## src/rtl/vdc_timing_pkg.sv

```systemverilog
// -----------------------------------------------------------------------------
// vdc_timing_pkg
// Shared definitions for the VDC stand-in timing generator:
//   - pattern_t      : test-pattern selector encoding
//   - *_DEF          : default NTSC-like raster timing (341 x 262)
//   - sync_window()  : start/end of the sync-low window for one axis
//   - pattern_pixel(): palette index for an active-region pixel
// -----------------------------------------------------------------------------
package vdc_timing_pkg;

    localparam int CNT_W = 9;

    localparam int H_ACTIVE_DEF = 256;
    localparam int H_FP_DEF     = 8;
    localparam int H_SYNC_DEF   = 32;
    localparam int H_BP_DEF     = 45;
    localparam int V_ACTIVE_DEF = 240;
    localparam int V_FP_DEF     = 3;
    localparam int V_SYNC_DEF   = 3;
    localparam int V_BP_DEF     = 16;

    typedef enum logic [1:0] {
        PAT_BLANK = 2'd0,
        PAT_BARS  = 2'd1,
        PAT_CHECK = 2'd2,
        PAT_GRAD  = 2'd3
    } pattern_t;

    // Sync is low for lo <= cnt < hi (hi exclusive).
    typedef struct packed {
        logic [CNT_W-1:0] lo;
        logic [CNT_W-1:0] hi;
    } sync_win_t;

    function automatic sync_win_t sync_window(input int active, input int fp, input int sync_w);
        sync_win_t win;
        win.lo = CNT_W'(active + fp);
        win.hi = CNT_W'(active + fp + sync_w);
        return win;
    endfunction

    // Only h[7:0] and v[3] ever affect the pattern.
    function automatic logic [8:0] pattern_pixel(input pattern_t pat, input logic [7:0] h, input logic v3);
        logic [8:0] px;
        px = 9'h000;
        case (pat)
            PAT_BLANK: px = 9'h000;
            PAT_BARS:  px = {6'b000001, h[7:5]};
            PAT_CHECK: px = (h[3] ^ v3) ? 9'h001 : 9'h002;
            PAT_GRAD:  px = {1'b1, h};
            default:   px = 9'h000;
        endcase
        return px;
    endfunction

endpackage

```

## src/rtl/sync_axis_counter.sv

```systemverilog
// -----------------------------------------------------------------------------
// sync_axis_counter
// One raster axis: counts 0..ACTIVE+FP+SYNC+BP-1 and decodes the active
// region and the active-low sync window from the current count.
// Ports:
//   clock, reset_N : clock, asynchronous active-low reset
//   step           : advance by one (wraps at the last position)
//   clear          : force the count to 0 (wins over step)
//   cnt            : current position
//   active         : cnt < ACTIVE
//   sync_n         : low while cnt is inside the sync window
//   wrap           : step taken at the last position (count returns to 0)
// -----------------------------------------------------------------------------
module sync_axis_counter
    import vdc_timing_pkg::*;
#(
    parameter int ACTIVE = H_ACTIVE_DEF,
    parameter int FP     = H_FP_DEF,
    parameter int SYNC   = H_SYNC_DEF,
    parameter int BP     = H_BP_DEF
) (
    input  logic             clock,
    input  logic             reset_N,
    input  logic             step,
    input  logic             clear,
    output logic [CNT_W-1:0] cnt,
    output logic             active,
    output logic             sync_n,
    output logic             wrap
);

    localparam int               TOTAL = ACTIVE + FP + SYNC + BP;
    localparam sync_win_t        WIN   = sync_window(ACTIVE, FP, SYNC);
    localparam logic [CNT_W-1:0] LAST  = CNT_W'(TOTAL - 1);
    localparam logic [CNT_W-1:0] ACT   = CNT_W'(ACTIVE);

    // The 9-bit counter cannot represent a longer axis.
    if (TOTAL > 511 || TOTAL < 1) begin : g_bad_total
        $error("sync_axis_counter: axis total %0d outside 1..511", TOTAL);
    end

    logic [CNT_W-1:0] cnt_q, cnt_d;

    always_comb begin
        cnt_d = cnt_q;
        if (clear) begin
            cnt_d = '0;
        end else if (step) begin
            cnt_d = (cnt_q == LAST) ? '0 : cnt_q + CNT_W'(1);
        end
    end

    always_ff @(posedge clock or negedge reset_N) begin
        if (!reset_N) begin
            cnt_q <= '0;
        end else begin
            cnt_q <= cnt_d;
        end
    end

    assign cnt    = cnt_q;
    assign active = (cnt_q < ACT);
    assign sync_n = !((cnt_q >= WIN.lo) && (cnt_q < WIN.hi));
    assign wrap   = step && !clear && (cnt_q == LAST);

endmodule

```

## src/rtl/vdc_timing_gen.sv

```systemverilog
// -----------------------------------------------------------------------------
// vdc_timing_gen
// Stand-in for the VDC: produces a raster (VD/HSYN/VSYN) at the VCE pixel rate
// with selectable test patterns.
// Ports:
//   clock, reset_N : system clock, asynchronous active-low reset
//   clock_en       : pixel enable from the VCE; all state advances only when high
//   enable         : run; low parks the raster at (0,0) with blank outputs
//   pattern        : test pattern, taken at frame wrap or when enable rises
//   VD             : palette index, 0 outside the active region
//   HSYN, VSYN     : active-low syncs
//   frame_start    : one-clock pulse with the output of pixel (0,0)
//   frame_count    : completed frames, wraps at 256
// All outputs are registered and present the counter position of the
// previous clock_en (one pixel of latency).
// -----------------------------------------------------------------------------
module vdc_timing_gen
    import vdc_timing_pkg::*;
#(
    parameter int H_ACTIVE = H_ACTIVE_DEF,
    parameter int H_FP     = H_FP_DEF,
    parameter int H_SYNC   = H_SYNC_DEF,
    parameter int H_BP     = H_BP_DEF,
    parameter int V_ACTIVE = V_ACTIVE_DEF,
    parameter int V_FP     = V_FP_DEF,
    parameter int V_SYNC   = V_SYNC_DEF,
    parameter int V_BP     = V_BP_DEF
) (
    input  logic       clock,
    input  logic       reset_N,
    input  logic       clock_en,
    input  logic       enable,
    input  logic [1:0] pattern,
    output logic [8:0] VD,
    output logic       HSYN,
    output logic       VSYN,
    output logic       frame_start,
    output logic [7:0] frame_count
);

    logic [CNT_W-1:0] h_cnt, v_cnt;
    logic             h_active, h_sync_n, h_wrap;
    logic             v_active, v_sync_n, v_wrap;
    logic             h_step, axis_clear, run_start;
    pattern_t         pat_q, pat_d, pat_cur;
    logic             run_q, run_d;
    logic [8:0]       vd_q, vd_d;
    logic             hsyn_q, hsyn_d;
    logic             vsyn_q, vsyn_d;
    logic             frame_start_q, frame_start_d;
    logic [7:0]       frame_count_q, frame_count_d;

    assign h_step     = clock_en & enable;
    assign axis_clear = clock_en & ~enable;
    // First running pixel after reset or a disabled period. The counters are
    // already at (0,0) here, and the new pattern applies to this very pixel.
    assign run_start  = h_step & ~run_q;
    assign pat_cur    = run_start ? pattern_t'(pattern) : pat_q;

    sync_axis_counter #(
        .ACTIVE (H_ACTIVE),
        .FP     (H_FP),
        .SYNC   (H_SYNC),
        .BP     (H_BP)
    ) u_h_axis (
        .clock   (clock),
        .reset_N (reset_N),
        .step    (h_step),
        .clear   (axis_clear),
        .cnt     (h_cnt),
        .active  (h_active),
        .sync_n  (h_sync_n),
        .wrap    (h_wrap)
    );

    // Vertical only moves at line wrap, so VSYN changes on line boundaries.
    sync_axis_counter #(
        .ACTIVE (V_ACTIVE),
        .FP     (V_FP),
        .SYNC   (V_SYNC),
        .BP     (V_BP)
    ) u_v_axis (
        .clock   (clock),
        .reset_N (reset_N),
        .step    (h_wrap),
        .clear   (axis_clear),
        .cnt     (v_cnt),
        .active  (v_active),
        .sync_n  (v_sync_n),
        .wrap    (v_wrap)
    );

    always_comb begin
        vd_d          = vd_q;
        hsyn_d        = hsyn_q;
        vsyn_d        = vsyn_q;
        frame_count_d = frame_count_q;
        pat_d         = pat_q;
        run_d         = run_q;
        // Pulse lasts one system clock even when clock_en is sparse.
        frame_start_d = 1'b0;
        if (clock_en) begin
            run_d = enable;
            if (enable) begin
                vd_d          = (h_active && v_active) ? pattern_pixel(pat_cur, h_cnt[7:0], v_cnt[3]) : 9'h000;
                hsyn_d        = h_sync_n;
                vsyn_d        = v_sync_n;
                frame_start_d = (h_cnt == '0) && (v_cnt == '0);
                if (run_start || v_wrap) begin
                    pat_d = pattern_t'(pattern);
                end
                if (v_wrap) begin
                    frame_count_d = frame_count_q + 8'd1;
                end
            end else begin
                vd_d   = 9'h000;
                hsyn_d = 1'b1;
                vsyn_d = 1'b1;
            end
        end
    end

    always_ff @(posedge clock or negedge reset_N) begin
        if (!reset_N) begin
            vd_q          <= 9'h000;
            hsyn_q        <= 1'b1;
            vsyn_q        <= 1'b1;
            frame_start_q <= 1'b0;
            frame_count_q <= 8'd0;
            pat_q         <= PAT_BLANK;
            run_q         <= 1'b0;
        end else begin
            vd_q          <= vd_d;
            hsyn_q        <= hsyn_d;
            vsyn_q        <= vsyn_d;
            frame_start_q <= frame_start_d;
            frame_count_q <= frame_count_d;
            pat_q         <= pat_d;
            run_q         <= run_d;
        end
    end

    assign VD          = vd_q;
    assign HSYN        = hsyn_q;
    assign VSYN        = vsyn_q;
    assign frame_start = frame_start_q;
    assign frame_count = frame_count_q;

endmodule

```

## config.mk

```make
export PLATFORM = asap7
export DESIGN_NAME = vdc_timing_gen
export DESIGN_NICKNAME = d
export VERILOG_FILES = /design/src/rtl/vdc_timing_pkg.sv /design/src/rtl/sync_axis_counter.sv /design/src/rtl/vdc_timing_gen.sv
export SDC_FILE = /design/constraint.sdc
export NUM_CORES = 1
export LEC_CHECK = 0
export ABC_CLOCK_PERIOD_IN_PS = 550
export BUFFER_PORTS_ARGS = -buffer_cell BUFx3_ASAP7_75t_R
export CORE_ASPECT_RATIO = 1.5
export CORE_MARGIN = 1
export CORE_UTILIZATION = 25
export CORNER = WC
export CTS_BUF_LIST = BUFx4_ASAP7_75t_R BUFx8_ASAP7_75t_R
export CTS_CLUSTER_SIZE = 28
export DETAILED_ROUTE_END_ITERATION = 8
export PLACE_DENSITY = 0.45
export SKIP_CTS_REPAIR_TIMING = 1
export SYNTH_ARGS = -nofsm -noshare
export SYNTH_HDL_FRONTEND = slang
export SYNTH_HIERARCHICAL = 1
export SYNTH_MINIMUM_KEEP_SIZE = 0
export SYNTH_SLANG_ARGS = --single-unit
```

## constraint.sdc

```tcl
# times in ps, capacitances in fF
create_clock -name clock -period 550 [get_ports clock]
set_input_delay 27.5 -clock clock [delete_from_list [all_inputs] [get_ports clock]]
set_output_delay 27.5 -clock clock [all_outputs]
set_load 2 [all_outputs]
```

==> impl_metrics.toml, run 1 <==
[clocking]
clkSinkCount = 41
cts_made_buffers = 5
htree_num_levels = 2
clkLatencyLatePin_ps = 83
cts.reportedPaths.clkPinSlew_ps = 40
cts_root_buf = "BUFx4"
cts_tree = "built"
clock_path_buffers = 2

[worst_setup_path]
setup.worst_path.end_class = "flop"
slowest_stage = "DFFASRHQNx1"
max_stage_delay_ps = 99
worstPathMaxFanout = 5
cp.required_ps = 606
path_buf_inv = 2
worstSetupPathType = "flop to flop"
worstSetupStartpointType = "flop"
crit_path_cell_trace = "INVx2, OR5x1, NOR3x1, INVx2, NOR3x2, NAND3x2, OR4x1, OR5x1, XNOR2x1"
critPathArrivalTime_ps = 590
crit_family = "simple AND/OR/NAND/NOR gates"

[timing]
skew_ps = 5.01
tns_ps = 0
tightestPinTransition_ps = 165
relSlewSlack_pct = 48.4
whs_ps = 5.30
hold_viol = 0
grt_setup_unrepaired = "no"
slew_violations = 0
setup_violations = 0
fin_crit_sh_pct = 97.0
setup_slack_ps = 16.5
period_needed_ps = 533
clock.fmax_mhz = 1870

[placed_design]
dp_worst_setup_slack_ps = 21.1
post-dp-hpwl_um = 560
dp.cells = 428
port_buffers = 25
gp_congestion = 0.549

[finish]
antenna_cells = 0
nets = 343
drive_gt1_share_pct = 34.9
mostFrequentLayoutCells = "46 x INVx1, 41 x DFFASRHQNx1, 41 x TIEHIx1"
fin_cells = 444
post-route-util_pct = 32.0
final_common_cell = "INVx1"
area_delta_synth_final_pct = 25.6

[synth]
synthDistinctLibCells = 37
synthFlopType = "DFFASRHQNx1"
synth_top_cell_by_area = "DFFASRHQNx1"
yosys-top-cells-area = "DFFASRHQNx1 44%, INVx1 6.1%, XNOR2x2 5.0%"
yosys_warnings = 34
synthCells = 248
synth_top_area_share_pct = 44.1
synthArstFlopShare_pct = 100
syn_area_um2 = 35.3
avgSynthCellArea_um2 = 0.142
synth-seq-area-share_pct = 44.1
synth-seq-cells = 41

[run]
maxCapViolCount = 0

[detailed_routing]
drc = 0
via_count = 2432
wl_per_cell_um = 1.64
drt-total-wl_um = 727
dr.first_iter.drc_count = 80
vias_per_cell = 5.48
ant_nets = 0
firstDrtPassIters = 3

[global_routing]
grt_use_total_pct = 4.63
grt_pass1_vias = 2330
overflow = 0
grt_max_degree = 42
grt_first_pass_wirelength_um = 1150

[pwr]
leakagePower_nw = 483
vdd_drop_max_mv = 1.02
p_per_area_nw_per_um2 = 2560

[floorplanning]
die_area_um2 = 193
die_h_um = 16.5
die_x_um = 11.7
initial_core_util_pct = 25.5
core_um2 = 138
core.rowCount = 53
io_pins = 26

[hold_path]
hp-class = "input port to async pin"

[status]
status = "finished, final reports clean"
final timing paths:
| kind | end | cells past startpoint | from | slack, ps |
|---|---|---|---|---|
| max | frame_count[7] | 9 | u_h_axis/cnt[7] | 17 |
| min | u_h_axis/cnt[7] | 3 | reset_N | 5 |
| max reg2reg | frame_count[7] | 9 | u_h_axis/cnt[7] | 17 |
| min reg2reg | VD[4] | 2 | VD[4] | 99 |
| max in group asynchronous | u_v_axis/cnt[5] | 4 | reset_N | 424 |
| min in group clock | VSYN | 3 | clock_en | 9 |
metal layers:
| layer | up-vias | share of wire, % | global-route usage (%) | wire length [um] |
|---|---|---|---|---|
| M1 | 956 | - | - | - |
| M5 | 0 | 2.5 | 1.38 | 18 |
| M7 | - | 0 | 0 | 0 |
| M2 | 1398 | 37 | 9.13 | 269 |
| M6 | 0 | 0 | 0 | 0 |
| M3 | 61 | 56 | 10.5 | 407 |
| M4 | 17 | 4.4 | 1.22 | 32 |
stage by stage:
stage | area (um^2) | power, mW
global placement | 42.9 | 0.0733
global route | 44.3 | 0.119
CTS | 43.7 | 0.114
finish | 44.3 | 0.113
floorplan | 37.1 | 0.0674
detailed placement | 42.9 | 0.0734
flip-flops by register name, summed over array words and instances, names as in the netlist:
| signal | flops |
|---|---|
| u_h_axis/cnt | 9 |
| VD | 9 |
| u_v_axis/cnt | 9 |
| HSYN | 1 |
| run_q | 1 |
| frame_count | 8 |
| VSYN | 1 |
| pat_q | 2 |
| frame_start | 1 |
cells by family (layout without fill, tap and decap cells):
group / Yosys count / in the layout / synth area share (%)
other: 3 / 41 / 0.372
xor gates and xnor gates: 18 / 18 / 8.48
buffers and inverters: 62 / 114 / 9.51
AOI/OAI and AO/OA: 40 / 40 / 13.7
and+or+nand+nor: 84 / 84 / 23.8
DFF: 41 / 41 / 44.1
synth_stat cells (2+ instances only):
cell type,number
INVx1,49
DFFASRHQNx1,41
AND2x2,15
OR3x1,13
NOR2x1,11
OR4x1,11
XNOR2x2,11
OA21x2,7
OAI21x1,7
XNOR2x1,7
AND3x1,6
NAND2x1,6
OR5x1,6
BUFx2,5
AND4x1,4
AO21x1,4
AO221x1,4
AO32x1,4
BUFx6f,4
OA211x2,4
OR4x2,4
AO22x1,3
INVx2,3
TIEHIx1,3
AND5x1,2
NOR3x1,2
OA22x2,2
power breakdown:
group	internal (mW)	switching, mW
logic	0.0101	0.0138
clock network	0.0152	0.0257
registers	0.0459	0.00223
tightest hold or removal path, delay by kind of cell:
| kind | cells | cell delay, ps |
|---|---|---|
| buffers and inverters | 3 | 109 |
final cells by class:
cell class	instances	area, um^2
clock buffers	5	0.510
clock inverters	3	0.262
fillers	713	94.0
inverters	52	2.36
multi-input cells	142	16.4
flip-flops and latches	41	15.5
well taps	106	3.09
tie cells	41	1.79
repair buffers	54	4.30
Power figures use the tool's default switching activity.
==> run 2: changes to the inputs <==
BUFFER_PORTS_ARGS = -buffer_cell BUFx2_ASAP7_75t_R   (was -buffer_cell BUFx3_ASAP7_75t_R)
==> run 2 against run 1 <==
  * Sequential cell count stayed put
  * Final cell count is 0.45% higher
  * Wire length is 1.5% lower
  * Clock skew is 0.38 ps higher
  * Clock power is 2% lower
  * Hold slack worse by 3.3 ps
  * Non-clock buffer count is 2 higher
  * Core utilization is 0.16 points lower
  * Global-route usage is 0.061 points higher
  * First-iteration DRC count is 18% lower
  * Critical path depth stayed put
  * Largest cell class unchanged
  * Largest power group unchanged
==> impl_metrics.toml, run 2 (synthesis results as in run 1) <==
[finish]
drive_gt1_share_pct = 35.3
post-route-util_pct = 31.9
antenna_cells = 0
area_delta_synth_final_pct = 25.0
mostFrequentLayoutCells = "56 x BUFx2, 46 x INVx1, 41 x DFFASRHQNx1, 41 x TIEHIx1, 15 x AND2x2"
final_common_cell = "BUFx2"
nets = 345

[clocking]
cts_tree = "built"
clkLatencyLatePin_ps = 83
clock_path_buffers = 2
cts.reportedPaths.clkPinSlew_ps = 38
clkSinkCount = 41
cts_made_buffers = 5
cts_root_buf = "BUFx4"
htree_num_levels = 2

[pwr]
power.internal_uw = 70.8
p_sw_share_pct = 36.4
p_per_area_nw_per_um2 = 2540
switching_power_uw = 40.8
leakagePower_nw = 464
combPwrFrac_pct = 21.3
seq_power_share_pct = 43.1
vdd_drop_max_mv = 0.700
clock_power_share_pct = 35.7

[timing]
relSlewSlack_pct = 30.1
grt_setup_unrepaired = "no"
hold_viol = 0
slew_violations = 0
setup_violations = 0
period_needed_ps = 528
skew_ps = 5.39
tns_ps = 0
fin_crit_sh_pct = 96.1
clock.fmax_mhz = 1890
tightestPinTransition_ps = 224

[worst_setup_path]
reg2reg_depth = 9
setup.worst_path.end_class = "flop"
worstSetupPathType = "flop to flop"
worstPathMaxFanout = 4
endpoint = "frame_count[7]"
startpoint = "u_h_axis/cnt[7]"
rrSetupSlack_ps = 22
reg2reg_to = "frame_count[7]"
worstSetupStartpointType = "flop"
r2r_start = "u_h_axis/cnt[7]"
cp.required_ps = 606
critPathArrivalTime_ps = 584

[detailed_routing]
ant_nets = 0
drt-total-wl_um = 716
firstDrtPassIters = 2
vias_per_cell = 5.45
via_count = 2431
drc = 0
wl_per_cell_um = 1.61
dr.first_iter.drc_count = 66

[global_routing]
overflow = 0
grt_max_degree = 31
grt_use_total_pct = 4.69
grt_pass1_vias = 2306
grt_first_pass_wirelength_um = 1160

[run]
maxCapViolCount = 0

[status]
status = "finished, final reports clean"

[floorplanning]
io_pins = 26
die_x_um = 11.7
die_area_um2 = 193
die_h_um = 16.5
core.rowCount = 53
initial_core_util_pct = 25.5
core_um2 = 138

[placed_design]
port_buffers = 25
gp_congestion = 0.550
post-dp-hpwl_um = 571

[hold_path]
hp-class = "input port to async pin"
[run 2: area by class of cell]
type	instances	area, um^2
clock inverter	3	0.262
timing repair buffer	56	4.08
tap	106	3.09
tie	41	1.79
sequential	41	15.5
multi-input combinational	142	16.4
fill	722	94.3
clock buffer	5	0.510
inverter	52	2.36
[run 2: worst min path at each step]
stage,end,slack (ps)
global route,u_h_axis/cnt[4],6
floorplan,HSYN,-15
CTS,pat_q[0],-28
detailed placement,pat_q[1],70
finish,u_h_axis/cnt[4],2
global placement,pat_q[1],69
[run 2: metrics by stage]
step	worst slack (ps)	total power [mW]	area, um^2	hold WS [ps]	cells
after floorplan	-12.0	0.0674	37.1	-15.3	286
after global placement	20.5	0.0731	42.8	68.9	431
after detailed placement	18.0	0.0731	42.8	69.7	431
after CTS	12.8	0.113	43.6	-28.3	439
after global routing	6.39	0.117	44.1	6.01	446
final	21.6	0.112	44.1	1.99	446
[run 2: power by group through the flow]
stage	Clock, mW	Sequential (mW)	Combinational, mW
floorplan	0	0.0494	0.0180
global placement	0	0.0497	0.0234
detailed placement	0	0.0497	0.0234
CTS	0.0415	0.0483	0.0235
global route	0.0435	0.0484	0.0255
finish	0.0400	0.0483	0.0238
[run 2: critical path, stage by stage, from the launching register on]
cell,delay (ps)
DFFASRHQNx1,98
INVx2,17
OR5x1,92
NOR3x1,36
INVx2,24
NOR3x2,29
NAND3x2,24
OR4x1,76
OR5x1,83
XNOR2x1,21
[run 2: metal layers]
layer	global-route usage [%]	vias to the layer above	wire (um)
M2	9.53	1371	261
M6	0	0	0
M5	1.38	0	17
M3	10.5	85	400
M7	0	-	0
M1	-	958	-
M4	1.20	17	36
==> run 3: changes to the inputs <==
SETUP_SLACK_MARGIN = 40.0   (was not set)
SYNTH_HIERARCHICAL = not set   (was 1)
SYNTH_MINIMUM_KEEP_SIZE = not set   (was 0)
==> run 3 against run 2 <==
  * The flow now finishes with violations (hold timing)
  * Synthesized cell count is 0.40% lower
  * Critical endpoint is now frame_count[1]
  * Design area is 5.0% lower
  * Sequential power is 25% higher
  * Final cell count is 4.9% lower
  * Largest power group unchanged
  * Highest routed layer unchanged
  * Die area is 1.2% lower
  * Via count is 0.62% lower
==> impl_metrics.toml, run 3 <==
[status]
status = "finished, violations left"
violations = "hold timing"

[timing]
fin_crit_sh_pct = 89.3
grt_setup_unrepaired = "no"
skew_ps = 6.02
relSlewSlack_pct = 36.8
hold_viol = 8
clock.fmax_mhz = 2040
setup_violations = 0
tns_ps = 0
setup_slack_ps = 59.1
slew_violations = 0
period_needed_ps = 491
tightestPinTransition_ps = 202
whs_ps = -1.72

[worst_setup_path]
critPathArrivalTime_ps = 545
worstPathMaxFanout = 7
r2r_start = "u_h_axis.cnt[1]"
worstSetupPathType = "flop to flop"
worstSetupStartpointType = "flop"
crit_family = "simple AND/OR/NAND/NOR gates"
cp.required_ps = 604
rrSetupSlack_ps = 59
reg2reg_depth = 6
slowest_stage = "DFFASRHQNx1"
path_buf_inv = 1
crit_path_cell_trace = "NAND3x2, OR4x2, OR4x1, BUFx2, NOR2x1, XNOR2x2"
max_stage_delay_ps = 135
reg2reg_to = "frame_count[1]"
setup.worst_path.end_class = "flop"

[pwr]
leakagePower_nw = 396
seq_power_share_pct = 41.0
clock_power_share_pct = 31.3
p_sw_share_pct = 34.7
switching_power_uw = 50.8
p_per_area_nw_per_um2 = 3500
combPwrFrac_pct = 27.7
power.internal_uw = 95.4
total_power_uw = 147
vdd_drop_max_mv = 1.07

[run]
maxCapViolCount = 0

[placed_design]
port_buffers = 25
post-dp-hpwl_um = 568
dp_worst_setup_slack_ps = 66.9
dp.cells = 412
placed_cell_area_um2 = 40.7
gp_congestion = 0.560

[finish]
fin_cells = 424
post-route-util_pct = 30.6
mostFrequentLayoutCells = "41 x DFFASRHQNx1, 41 x TIEHIx1, 40 x INVx1, 40 x BUFx2"
drive_gt1_share_pct = 27.4
stdcell_area_um2 = 41.9
nets = 323
area_delta_synth_final_pct = 20.5
fillers = 713
antenna_cells = 0

[detailed_routing]
wl_per_cell_um = 1.78
drt-total-wl_um = 754
vias_per_cell = 5.70
ant_nets = 0
drc = 0
firstDrtPassIters = 2
dr.first_iter.drc_count = 55
via_count = 2416

[global_routing]
grt_max_degree = 29
grt_use_total_pct = 5.02
overflow = 0
grt_pass1_vias = 2334
grt_first_pass_wirelength_um = 1200

[synth]
avgSynthCellArea_um2 = 0.141
yosys_warnings = 1
synth_top_area_share_pct = 44.7
synthArstFlopShare_pct = 100
syn_area_um2 = 34.8
yosys-top-cells-area = "DFFASRHQNx1 45%, INVx1 5.0%, NAND2x1 3.8%"
synth-seq-area-share_pct = 44.7
synthFlopType = "DFFASRHQNx1"
synthDistinctLibCells = 34
synthMostInstantiatedCell = "DFFASRHQNx1"
synth_top_cell_by_area = "DFFASRHQNx1"
synth-seq-cells = 41
synth_common_cells = "41 x DFFASRHQNx1, 40 x INVx1, 15 x NAND2x1, 15 x OR3x1, 12 x AO21x1"
synthCells = 247

[clocking]
clkLatencyLatePin_ps = 83
cts_made_buffers = 5
cts.reportedPaths.clkPinSlew_ps = 39
clock_path_buffers = 2
cts_tree = "built"
htree_num_levels = 2
cts_root_buf = "BUFx4"
clkSinkCount = 41

[floorplanning]
core.rowCount = 53
die_h_um = 16.4
die_x_um = 11.6
io_pins = 26
core_um2 = 137
initial_core_util_pct = 25.4
die_area_um2 = 191

[hold_path]
hp-class = "input port to async pin"
==> run 3: cell types whose count changed after synthesis, moves of 5 or more <==
| cell | previous run | this run |
|---|---|---|
| INVx1 | 49 | 40 |
| NAND2x1 | 6 | 15 |
| AND2x2 | 15 | 7 |
| AO21x1 | 4 | 12 |
| OAI22x1 | 0 | 7 |
| BUFx2 | 5 | 11 |
| NOR2x1 | 11 | 5 |
| XNOR2x2 | 11 | 5 |
| AND3x1 | 6 | 11 |
==> run 3: worst max-delay path by stage <==
stage / from / to / slack (ps) / depth (start not counted)
after detailed placement: u_h_axis.cnt[1] / frame_count[1] / 67 / 6
after CTS: u_h_axis.cnt[1] / frame_count[1] / 60 / 6
after global routing: u_h_axis.cnt[1] / frame_count[1] / 46 / 6
after floorplan: u_h_axis.cnt[1] / frame_count[3] / 99 / 6
final: u_h_axis.cnt[1] / frame_count[1] / 59 / 6
after global placement: u_h_axis.cnt[1] / frame_count[1] / 72 / 6
==> run 3: cells by family (layout without fill, tap and decap cells) <==
| logic type | Yosys count | count (layout) | share of synthesized area [%] |
|---|---|---|---|
| xor+xnor | 10 | 10 | 4.74 |
| simple gates | 86 | 86 | 24.2 |
| flops | 41 | 41 | 44.7 |
| other cells | 1 | 41 | 0.126 |
| buf+inv | 57 | 88 | 9.52 |
| compound gates | 52 | 52 | 16.7 |
==> run 3: final cells by class <==
class                           count  area [um^2]  area share, %
Tap cell                          106         3.09           7.38
Tie cell                           41         1.79           4.28
Inverter                           40         1.75           4.18
Clock buffer                        7        0.860           2.05
Multi-Input combinational cell    148         15.9           37.9
Sequential cell                    41         15.5           37.1
Timing Repair Buffer               40         2.92           6.96
Clock inverter                      1       0.0583          0.139
==> run 3: power by group through the flow <==
stage | Sequential (mW) | Clock (mW) | Combinational (mW)
floorplan | 0.0613 | 0 | 0.0331
global route | 0.0606 | 0.0490 | 0.0431
global placement | 0.0614 | 0 | 0.0404
finish | 0.0602 | 0.0459 | 0.0406
detailed placement | 0.0615 | 0 | 0.0403
CTS | 0.0601 | 0.0472 | 0.0405
==> run 3: metal layers <==
layer  vias up  GRT usage (%)  wire length (um)
M6           0              0                 0
M4          17           1.03                34
M7           -              0                 0
M3          85           11.4               421
M5           0           1.86                25
M2        1382           10.0               273
M1         932              -                 -
==> run 3: worst reg2reg max path, stage delays in order (launching register included) <==
cell and delay, ps:
DFFASRHQNx1 135, NAND3x2 30, OR4x2 90, OR4x1 95
BUFx2 57, NOR2x1 19, XNOR2x2 37
